[src/rtl/bicubic_coord_gen.sv]
// Source-coordinate and phase generator for the bicubic upscaler: raster walk of the
// target grid, per-axis DDA for integer anchors, restoring divider for Q0.FW phases.
module bicubic_coord_gen #(
   parameter int CW  = 7,
   parameter int SDW = 5,
   parameter int TDW = 6,
   parameter int FW  = 8
) (
   input  logic           CLK,
   input  logic           RST,
   input  logic           START,
   input  logic           ABORT,
   input  logic [CW-1:0]  H0,
   input  logic [CW-1:0]  V0,
   input  logic [SDW-1:0] SW,
   input  logic [SDW-1:0] SH,
   input  logic [TDW-1:0] TW,
   input  logic [TDW-1:0] TH,
   output logic           OUT_VALID,
   input  logic           OUT_READY,
   output logic [CW-1:0]  OUT_H,
   output logic [CW-1:0]  OUT_V,
   output logic [FW-1:0]  OUT_HF,
   output logic [FW-1:0]  OUT_VF,
   output logic [TDW-1:0] OUT_COL,
   output logic [TDW-1:0] OUT_ROW,
   output logic           OUT_LAST,
   output logic           BUSY,
   output logic           DONE,
   output logic           ERR
);

   localparam int MW = (SDW > TDW) ? SDW : TDW;
   localparam int KW = $clog2(FW + 1);

   typedef enum logic [1:0] {S_IDLE, S_VDIV, S_HDIV, S_OUT} state_t;

   state_t state, state_nxt;

   logic [CW-1:0]  h0_q, v0_q;
   logic [SDW-1:0] sw_q, sh_q;
   logic [TDW-1:0] tw_q, th_q;
   logic [TDW-1:0] col, row;
   logic [SDW-1:0] quot_h, quot_v;
   logic [TDW-1:0] rem_h, rem_v;
   logic [TDW-1:0] div_p;
   logic [FW-1:0]  div_q;
   logic [KW-1:0]  div_cnt;

   logic           cfg_ok, start_ok, abort_now, div_last;
   logic           col_end, row_end, frame_last;
   logic [TDW:0]   h_sum, v_sum;
   logic           h_wrap, v_wrap;
   logic [TDW-1:0] rem_h_nxt, rem_v_nxt;
   logic [SDW-1:0] quot_h_nxt, quot_v_nxt;
   logic [TDW-1:0] div_d, div_p_nxt;
   logic [TDW:0]   div_sh;
   logic           div_ge;
   logic [FW-1:0]  div_q_nxt;

   // Upscale only: both source dimensions must fit inside the target.
   assign cfg_ok = (SW >= SDW'(2)) && (SH >= SDW'(2)) &&
                   (TW >= TDW'(2)) && (TH >= TDW'(2)) &&
                   (MW'(SW) <= MW'(TW)) && (MW'(SH) <= MW'(TH));

   assign start_ok   = START && !DONE;
   assign abort_now  = ABORT && (state != S_IDLE);
   assign div_last   = (div_cnt == KW'(FW - 1));
   assign col_end    = (col == tw_q - TDW'(1));
   assign row_end    = (row == th_q - TDW'(1));
   assign frame_last = col_end && row_end;

   assign OUT_VALID = (state == S_OUT);
   assign BUSY      = (state != S_IDLE);

   // One DDA step per axis: rem < T-1 and S <= T, so a single conditional subtract suffices.
   always_comb begin
      h_sum      = {1'b0, rem_h} + (TDW+1)'(sw_q - SDW'(1));
      v_sum      = {1'b0, rem_v} + (TDW+1)'(sh_q - SDW'(1));
      h_wrap     = (h_sum >= {1'b0, tw_q - TDW'(1)});
      v_wrap     = (v_sum >= {1'b0, th_q - TDW'(1)});
      rem_h_nxt  = h_wrap ? TDW'(h_sum - {1'b0, tw_q - TDW'(1)}) : TDW'(h_sum);
      rem_v_nxt  = v_wrap ? TDW'(v_sum - {1'b0, th_q - TDW'(1)}) : TDW'(v_sum);
      quot_h_nxt = quot_h + SDW'(h_wrap);
      quot_v_nxt = quot_v + SDW'(v_wrap);
   end

   // Restoring divider: partial remainder stays below the divisor, quotient shifts in MSB first.
   always_comb begin
      div_d     = (state == S_VDIV) ? (th_q - TDW'(1)) : (tw_q - TDW'(1));
      div_sh    = {div_p, 1'b0};
      div_ge    = (div_sh >= {1'b0, div_d});
      div_p_nxt = div_ge ? TDW'(div_sh - {1'b0, div_d}) : TDW'(div_sh);
      div_q_nxt = {div_q[FW-2:0], div_ge};
   end

   always_ff @(posedge CLK or negedge RST) begin
      if (!RST) state <= S_IDLE;
      else      state <= state_nxt;
   end

   // NOTE: every variable driven here gets a default first, so no latch is inferred.
   always_comb begin
      state_nxt = state;
      if (abort_now) begin
         state_nxt = S_IDLE;
      end else begin
         case (state)
            S_IDLE: if (start_ok && cfg_ok) state_nxt = S_VDIV;
            S_VDIV: if (div_last) state_nxt = S_HDIV;
            S_HDIV: if (div_last) state_nxt = S_OUT;
            S_OUT:  if (OUT_READY) state_nxt = frame_last ? S_IDLE : (col_end ? S_VDIV : S_HDIV);
            default: state_nxt = S_IDLE;
         endcase
      end
   end

   // NOTE: sequential state uses non-blocking assignments only, so every reader sees pre-edge values.
   always_ff @(posedge CLK or negedge RST) begin
      if (!RST) begin
         h0_q     <= '0;  v0_q    <= '0;
         sw_q     <= '0;  sh_q    <= '0;
         tw_q     <= '0;  th_q    <= '0;
         col      <= '0;  row     <= '0;
         quot_h   <= '0;  quot_v  <= '0;
         rem_h    <= '0;  rem_v   <= '0;
         div_p    <= '0;  div_q   <= '0;
         div_cnt  <= '0;
         OUT_H    <= '0;  OUT_V   <= '0;
         OUT_HF   <= '0;  OUT_VF  <= '0;
         OUT_COL  <= '0;  OUT_ROW <= '0;
         OUT_LAST <= 1'b0;
         DONE     <= 1'b0;
         ERR      <= 1'b0;
      end else begin
         DONE <= 1'b0;
         ERR  <= 1'b0;
         if (!abort_now) begin
            case (state)
               S_IDLE: begin
                  if (start_ok) begin
                     if (cfg_ok) begin
                        h0_q    <= H0;  v0_q   <= V0;
                        sw_q    <= SW;  sh_q   <= SH;
                        tw_q    <= TW;  th_q   <= TH;
                        col     <= '0;  row    <= '0;
                        quot_h  <= '0;  quot_v <= '0;
                        rem_h   <= '0;  rem_v  <= '0;
                        div_p   <= '0;
                        div_cnt <= '0;
                     end else begin
                        ERR <= 1'b1;
                     end
                  end
               end
               S_VDIV, S_HDIV: begin
                  div_p   <= div_p_nxt;
                  div_q   <= div_q_nxt;
                  div_cnt <= div_cnt + KW'(1);
                  if (div_last) begin
                     div_cnt <= '0;
                     if (state == S_VDIV) begin
                        OUT_VF <= div_q_nxt;
                        div_p  <= rem_h;
                     end else begin
                        OUT_HF   <= div_q_nxt;
                        OUT_H    <= h0_q + CW'(quot_h);
                        OUT_V    <= v0_q + CW'(quot_v);
                        OUT_COL  <= col;
                        OUT_ROW  <= row;
                        OUT_LAST <= frame_last;
                     end
                  end
               end
               S_OUT: begin
                  if (OUT_READY) begin
                     if (frame_last) begin
                        DONE <= 1'b1;
                     end else if (col_end) begin
                        col    <= '0;
                        rem_h  <= '0;
                        quot_h <= '0;
                        row    <= row + TDW'(1);
                        rem_v  <= rem_v_nxt;
                        quot_v <= quot_v_nxt;
                        div_p  <= rem_v_nxt;
                     end else begin
                        col    <= col + TDW'(1);
                        rem_h  <= rem_h_nxt;
                        quot_h <= quot_h_nxt;
                        div_p  <= rem_h_nxt;
                     end
                  end
               end
               default: ;
            endcase
         end
      end
   end

endmodule

[config.mk]
export PLATFORM = ihp-sg13g2
export DESIGN_NAME = bicubic_coord_gen
export DESIGN_NICKNAME = d
export VERILOG_FILES = /design/src/rtl/bicubic_coord_gen.sv
export SDC_FILE = /design/constraint.sdc
export NUM_CORES = 1
export LEC_CHECK = 0
export ABC_AREA = 1
export BUFFER_PORTS_ARGS = -buffer_cell sg13g2_buf_2
export CORE_MARGIN = 20
export CORE_UTILIZATION = 65
export CTS_BUF_LIST = sg13g2_buf_4
export DETAILED_ROUTE_END_ITERATION = 8
export GPL_TIMING_DRIVEN = 0
export PLACE_DENSITY = 0.95
export SKIP_CTS_REPAIR_TIMING = 1
export SYNTH_ARGS = -nofsm -noshare
export SYNTH_HDL_FRONTEND = slang
export SYNTH_SLANG_ARGS = --single-unit
[constraint.sdc]
create_clock -name CLK -period 3.7 [get_ports CLK]
set_input_delay 0.185 -clock CLK [delete_from_list [all_inputs] [get_ports CLK]]
set_output_delay 0.185 -clock CLK [all_outputs]
set_load 0.03 [all_outputs]
==> summary.md, run 1 <==
| Metric | Value |
|---|---|
| Vias per cell | 6.507 |
| Die Footprint | 0.03529 mm² |
| Pins over their fanout limit | 1 |
| WL/cell | 27.99 µm |
| YS warnings | 1 |
| I/O Pins | 88 |
| Leak | 408.9 nW |
| CTS buffer count | 49 |
| # setup viols final | 0 |
| Comb pwr share | 50.0% |
| Worst Path Buf+Inv | 9 |
| DRT antenna net count | 0 |
| Core Rows | 38 |
| CTS sink cnt | 134 |
| I/O Buffers | 86 |
| CP Data Arrival Time | 3.38 ns |
| VDD IR max | 8.591 mV |
| Area grow syn2layout | 17.33% |
| Clk_skew | 0.02166 ns |
| Critical path launch point type | register |
| Final min period | 3.121 ns |
| Hold Vio Cnt, Final | 0 |
| Post-DP HPWL | 23840 µm |
| Initial antenna violation count | 0 |
| Outcome | finished, violations left |
| P_int | 0.004492 W |
| Worst setup path category | reg2reg |
| Routed WL | 33980 µm |
| Unrepaired setup endpoints after global routing | false |
| Initial DRT Pass Iterations | 5 |
| CTS tree | done |
| Syn Area/Cell | 14.35 µm² |
| Slowest CP cell | xnor2_1 |
| Setup TNS | 0 ns |
| Switch share | 38.97% |
| Seq/Total Area, Yosys | 46.20% |
| Crit-path max FO | 8 |
| Metal4 Use GR | 1.408% |
| Die span in y | 187.9 µm |
| Pin count of the biggest net entering global routing | 17 |
| GR Util All Layers | 11.91% |
| HP Class | in2reg |
| Synth Register Bits | 134 |
| Max-cap viol count | 0 |
| Clk root buf | buf_4 |
| Clock Power Share | 12.3% |
| CP peak stage delay | 0.28 ns |
| Vias after detailed routing | 7900 |
| Family with the most delay on the worst path | buffers and inverters |
| Slew headroom | 84.80% |
| Period utilization | 84.36% |
| Failing checks | fanout limit |
| Synth Net Count | 1031 |
| Nets | 1251 |
| Worst slew pin tran | 0.3812 ns |
| Vias in the first global route | 7241 |
| Max Clk Rate | 320.4 MHz |
| Initial DRC count | 753 |
| Final Max Slew Viols | 0 |
| Initial Util | 67.14% |
| Required time of the critical path | 3.96 ns |
| Clock Tree Buf Depth | 3 |
| Antenna Cells | 0 |
| Core Box Area | 0.02117 mm² |
| Critical-path cell list | nor2_2 -> nand2b_1 -> or2_1 -> xnor2_1 -> xnor2_1 -> a21oi_1 -> and2_1 -> buf_2 -> nand3_1 -> nand2_1 -> nor2_1 -> buf_4 -> buf_1 -> inv_4 -> nor2_1 -> buf_2 -> buf_4 -> buf_1 -> buf_4 -> buf_1 -> a21oi_1 |
| Share of layout cells above drive strength 1 | 16.64% |
| Tot Pwr | 0.007361 W |
| Yosys cell types | 33 |
| GR Util Metal2 | 30.82% |
| Die X | 187.9 µm |
| Gr ovfl total | 0 |
| Reg2reg setup slack | 0.58 ns |
| Sequential share of power | 37.7% |
| # DRC | 0 |
| P_sw | 0.002868 W |
| H-Tree Depth | 5 |
| TAP cells | 0 |
| GRT Max-Usage Layer | Metal2 |
| Clock latency on the worst-skew pair | 0.39 ns |
| Global-route wire length before repair | 48950 µm |
| CP endpoint kind | register |
| Final core occ | 78.77% |
| Cells after Synth | 990 |
| Syn Std Cell Area | 0.01421 mm² |
| GPL Wtd Cong | 0.5310 |
| Pwr per Cell Area | 441.5 mW/mm² |
| Metal3 Use GR | 17.18% |
| CTS clk-pin slew, worst paths | 0.04 ns |
tightest hold or removal path, cell delays in order:
cell,delay [ns]
buf_2,0.06
nand2b_1,0.07
nor3_1,0.09
metal layers:
| metal | up-vias | wire [µm] |
|---|---|---|
| Metal1 | 3739 | - |
| Metal2 | 3678 | 17230 |
| Metal3 | 477 | 13360 |
| Metal4 | 6 | 3336 |
| Metal5 | - | 52 |
cells in the mapped netlist:
master / number / share of area (%)
nand2_1: 163 / 8.3
dfrbpq_1: 134 / 46
inv_1: 117 / 4.5
nor2_1: 106 / 5.4
o21ai_1: 86 / 5.5
a21oi_1: 77 / 4.9
xnor2_1: 62 / 6.3
nand3_1: 51 / 3.3
nand2_2: 30 / 2.3
nand2b_1: 20 / 1.3
mux2_1: 18 / 2.3
xor2_1: 18 / 1.8
nor3_1: 17 / 1.1
buf_2: 13 / 0.83
buf_1: 12 / 0.61
a22oi_1: 9 / 0.69
nor2b_1: 9 / 0.57
nor2_2: 6 / 0.46
or2_1: 6 / 0.38
nand4_1: 5 / 0.38
nor4_1: 5 / 0.38
buf_4: 4 / 0.41
inv_2: 4 / 0.20
and2_1: 3 / 0.19
buf_8: 3 / 0.50
a21o_1: 2 / 0.18
inv_4: 2 / 0.15
nand3b_1: 2 / 0.18
nor3_2: 2 / 0.23
nand2b_2: 1 / 0.10
nor2b_2: 1 / 0.089
nor4_2: 1 / 0.15
or3_1: 1 / 0.089
layout make-up:
class / count / area (µm²)
plain buffers: 32 / 333.9
clock buffers: 49 / 711.2
clock inverters: 6 / 32.66
fillers: 799 / 4494
inverters: 123 / 687.7
multi-input cells: 701 / 6624
flip-flops and latches: 134 / 6565
repair buffers: 169 / 1718
path summary, 6_finish.rpt:
| check | start | endpoint | cells after the start |
|---|---|---|---|
| setup reg to reg | tw_q[0] | tw_q[4] | 21 |
| min in group asynchronous | RST | h0_q[0] | 2 |
| setup / recovery | tw_q[0] | tw_q[4] | 21 |
| max in group asynchronous | RST | OUT_H[2] | 5 |
| hold reg to reg | div_cnt[3] | div_cnt[3] | 2 |
| hold / removal | START | ERR | 3 |
state kept, by name, summed over array words and instances, names as in the netlist, 6 cells and up:
name,flops
rem_h,6
OUT_HF,8
div_p,6
OUT_V,7
OUT_VF,8
OUT_H,7
OUT_COL,6
div_q,7
tw_q,6
h0_q,7
rem_v,6
col,6
OUT_ROW,6
v0_q,7
row,6
th_q,6
cell families after synthesis:
kind of cell	Yosys count	share of synthesized area [%]
buffers and inverters	155	7.189
AND/OR/NAND/NOR	429	24.87
AO/OA/AOI/OAI	174	11.27
flip-flops	134	46.20
multiplexers	18	2.298
XOR/XNOR	80	8.172
power by group through the flow:
stage / Combinational [W] / Clock (W) / Sequential (W)
6_report: 0.00368 / 0.000907 / 0.00277
5_1_grt: 0.00403 / 0.000958 / 0.00280
4_1_cts: 0.00357 / 0.000882 / 0.00276
3_5_place_dp: 0.00353 / 0 / 0.00278
3_3_place_gp: 0.00326 / 0 / 0.00277
2_1_floorplan: 0.00272 / 0 / 0.00276
cell usage in the layout, fill, tap and decap left out, types with 20 or more instances in the layout:
master,instances
a21oi_1,77
buf_1,58
buf_2,99
buf_4,53
dfrbpq_1,134
dlygate4sd3_1,37
inv_1,123
nand2_1,163
nand2_2,30
nand2b_1,20
nand3_1,51
nor2_1,106
o21ai_1,86
xnor2_1,62
per-stage QoR:
step,instance area [µm²],cells,hold WS (ns),setup WS (ns)
2_1_floorplan,14210,990,0.2463,1.812
3_3_place_gp,14990,1076,0.2559,1.348
3_5_place_dp,15320,1122,0.2607,0.6955
4_1_cts,16070,1177,-0.04150,0.6654
5_1_grt,16670,1214,0.03564,0.3819
6_report,16670,1214,0.06535,0.5786
No activity file was read; power rests on OpenSTA's default activity.
==> run 2, diff against run 1 <==
--- a/config.mk
+++ b/config.mk
@@ -8,11 +8,11 @@
 export ABC_AREA = 1
 export BUFFER_PORTS_ARGS = -buffer_cell sg13g2_buf_2
 export CORE_MARGIN = 20
-export CORE_UTILIZATION = 65
+export CORE_UTILIZATION = 55
 export CTS_BUF_LIST = sg13g2_buf_4
 export DETAILED_ROUTE_END_ITERATION = 8
 export GPL_TIMING_DRIVEN = 0
-export PLACE_DENSITY = 0.95
+export PLACE_DENSITY = 0.92
 export SKIP_CTS_REPAIR_TIMING = 1
 export SYNTH_ARGS = -nofsm -noshare
 export SYNTH_HDL_FRONTEND = slang
==> constraint.sdc (replaced) <==
create_clock -name CLK -period 2.58 [get_ports CLK]
set_input_delay 0.129 -clock CLK [delete_from_list [all_inputs] [get_ports CLK]]
set_output_delay 0.129 -clock CLK [all_outputs]
set_load 0.03 [all_outputs]
==> summary.md, run 2 (synthesized netlist as in run 1, its figures left out) <==
| Metric | Value |
|---|---|
| Pin count of the biggest net entering global routing | 17 |
| Failing checks | fanout limit |
| GPL Wtd Cong | 0.5139 |
| Initial Util | 57.19% |
| Initial antenna violation count | 0 |
| DRT antenna net count | 0 |
| Worst slew pin tran | 0.4306 ns |
| WL/cell | 27.10 µm |
| Fin cells | 1229 |
| Worst Path Buf+Inv | 5 |
| Max-cap viol count | 0 |
| P_int | 0.006574 W |
| CTS buffer count | 49 |
| Share of layout cells above drive strength 1 | 17.82% |
| Core Rows | 41 |
| Metal4 WL | 3212 µm |
| Leak | 623.6 nW |
| Most common cell after layout, fill and taps aside | nand2_1 |
| Die Footprint | 0.04030 mm² |
| # DRC | 0 |
| GR Util All Layers | 10.45% |
| Final min period | 2.572 ns |
| Required time of the critical path | 2.84 ns |
| Placed cells | 1122 |
| I/O Buffers | 86 |
| Wl on Metal2 | 16940 µm |
| Sequential share of power | 37.2% |
| TAP cells | 0 |
| HP Class | in2async |
| Tot Pwr | 0.01068 W |
| # setup viols final | 0 |
| Pre-CTS setup slack | -0.4320 ns |
| Worst path most repeated cell | buf_2 |
| Antenna Cells | 0 |
| Outcome | finished, violations left |
| CP peak stage delay | 0.23 ns |
| Leading cell types in the layout, fill and taps excluded | nand2_1 (162), dfrbpq_1 (133), inv_1 (122) |
| Routed WL | 33310 µm |
| Critical path launch point type | register |
| Vias per cell | 6.329 |
| Initial DRC count | 709 |
| Family with the most delay on the worst path | simple AND/OR/NAND/NOR gates |
| Comb pwr share | 50.9% |
| Pins over their fanout limit | 1 |
| Post-DP HPWL | 24220 µm |
| CTS tree | done |
| Worst setup path category | reg2reg |
| Nets | 1266 |
| Vias after detailed routing | 7778 |
| Die span in y | 200.7 µm |
| Clock latency on the worst-skew pair | 0.39 ns |
| Max Clk Rate | 388.8 MHz |
| Hold Vio Cnt, Final | 0 |
| Clk root buf | buf_4 |
| Final Max Slew Viols | 0 |
| Clock Tree Buf Depth | 3 |
| Pwr per Cell Area | 632.2 mW/mm² |
| Vias in the first global route | 7021 |
| Die X | 200.7 µm |
| Period utilization | 99.68% |
| Global-route wire length before repair | 47960 µm |
| Largest regs | OUT_HF x8, OUT_VF x8 |
| Routed Metal3 length | 13000 µm |
| Slowest CP cell | dfrbpq_2 |
| Crit-path max FO | 8 |
| Slew headroom | 82.83% |
| Gr ovfl total | 0 |
| CP endpoint kind | register |
| CP Data Arrival Time | 2.83 ns |
| CTS sink cnt | 134 |
| Critical-path cell list | nor2_2 -> nand2b_1 -> or2_1 -> or2_1 -> xnor2_1 -> buf_2 -> nand2_1 -> and2_1 -> and2_1 -> buf_2 -> nor2_1 -> buf_2 -> buf_2 -> nor2_1 -> nand2_2 -> buf_1 -> nor3_1 -> o21ai_1 -> a21oi_1 |
| Switch share | 38.42% |
| Clock Power Share | 11.9% |
| Setup slack after layout | 0.008133 ns |
| Area grow syn2layout | 18.85% |
| P_sw | 0.004102 W |
| H-Tree Depth | 5 |
| CTS clk-pin slew, worst paths | 0.04 ns |
| VDD IR max | 10.27 mV |
| WHS | 0.07553 ns |
| Initial DRT Pass Iterations | 4 |
| Clk_skew | 0.01283 ns |
| Core Box Area | 0.02485 mm² |
| I/O Pins | 88 |
==> run 2: cell types whose count changed in the layout (fill, tap and decap cells not counted), sizes merged <==
cell	before	now
dlygate4sd3	37	38
buf	213	227
==> run 2: routing by layer <==
| metal | global-route usage (%) | share of wire, % |
|---|---|---|
| Metal2 | 27.54 | 51 |
| Metal3 | 15.14 | 39 |
| Metal4 | 0.5207 | 9.6 |
| Metal5 | 0 | 0.46 |
==> run 2: final timing paths <==
path                            start         end  slack, ns  cells past startpoint
max                           tw_q[0]      row[2]      0.008                     19
min                               RST     v0_q[0]       0.08                      2
max reg2reg                   tw_q[0]      row[2]      0.008                     19
min reg2reg                div_cnt[3]  div_cnt[3]       0.28                      2
max in group asynchronous         RST    OUT_H[4]       1.63                      5
min in group CLK                ABORT    state[0]       0.13                      4
==> run 2: power groups by stage <==
stage / Combinational (W) / Clock (W) / Sequential, W
after floorplan: 0.00390 / 0 / 0.00396
final: 0.00544 / 0.00127 / 0.00397
after global routing: 0.00592 / 0.00138 / 0.00401
after CTS: 0.00511 / 0.00127 / 0.00396
after detailed placement: 0.00505 / 0 / 0.00399
after global placement: 0.00467 / 0 / 0.00397
==> run 2: layout make-up <==
class                   instances  area (µm²)
fillers                      1106        7958
multi-input cells             701        6628
flip-flops and latches        134        6566
repair buffers                184        1912
clock buffers                  49       711.2
inverters                     123       689.5
plain buffers                  32       348.4
clock inverters                 6       32.66
==> run 2: metrics by stage <==
step	cell area (µm²)	util, %	setup TNS (ns)
after floorplan	14210	-	0
after global placement	14990	60.33	0
after detailed placement	15320	61.68	-9.682
after CTS	16070	64.67	-10.28
after global routing	16890	67.97	-1.478
final	16890	67.97	0
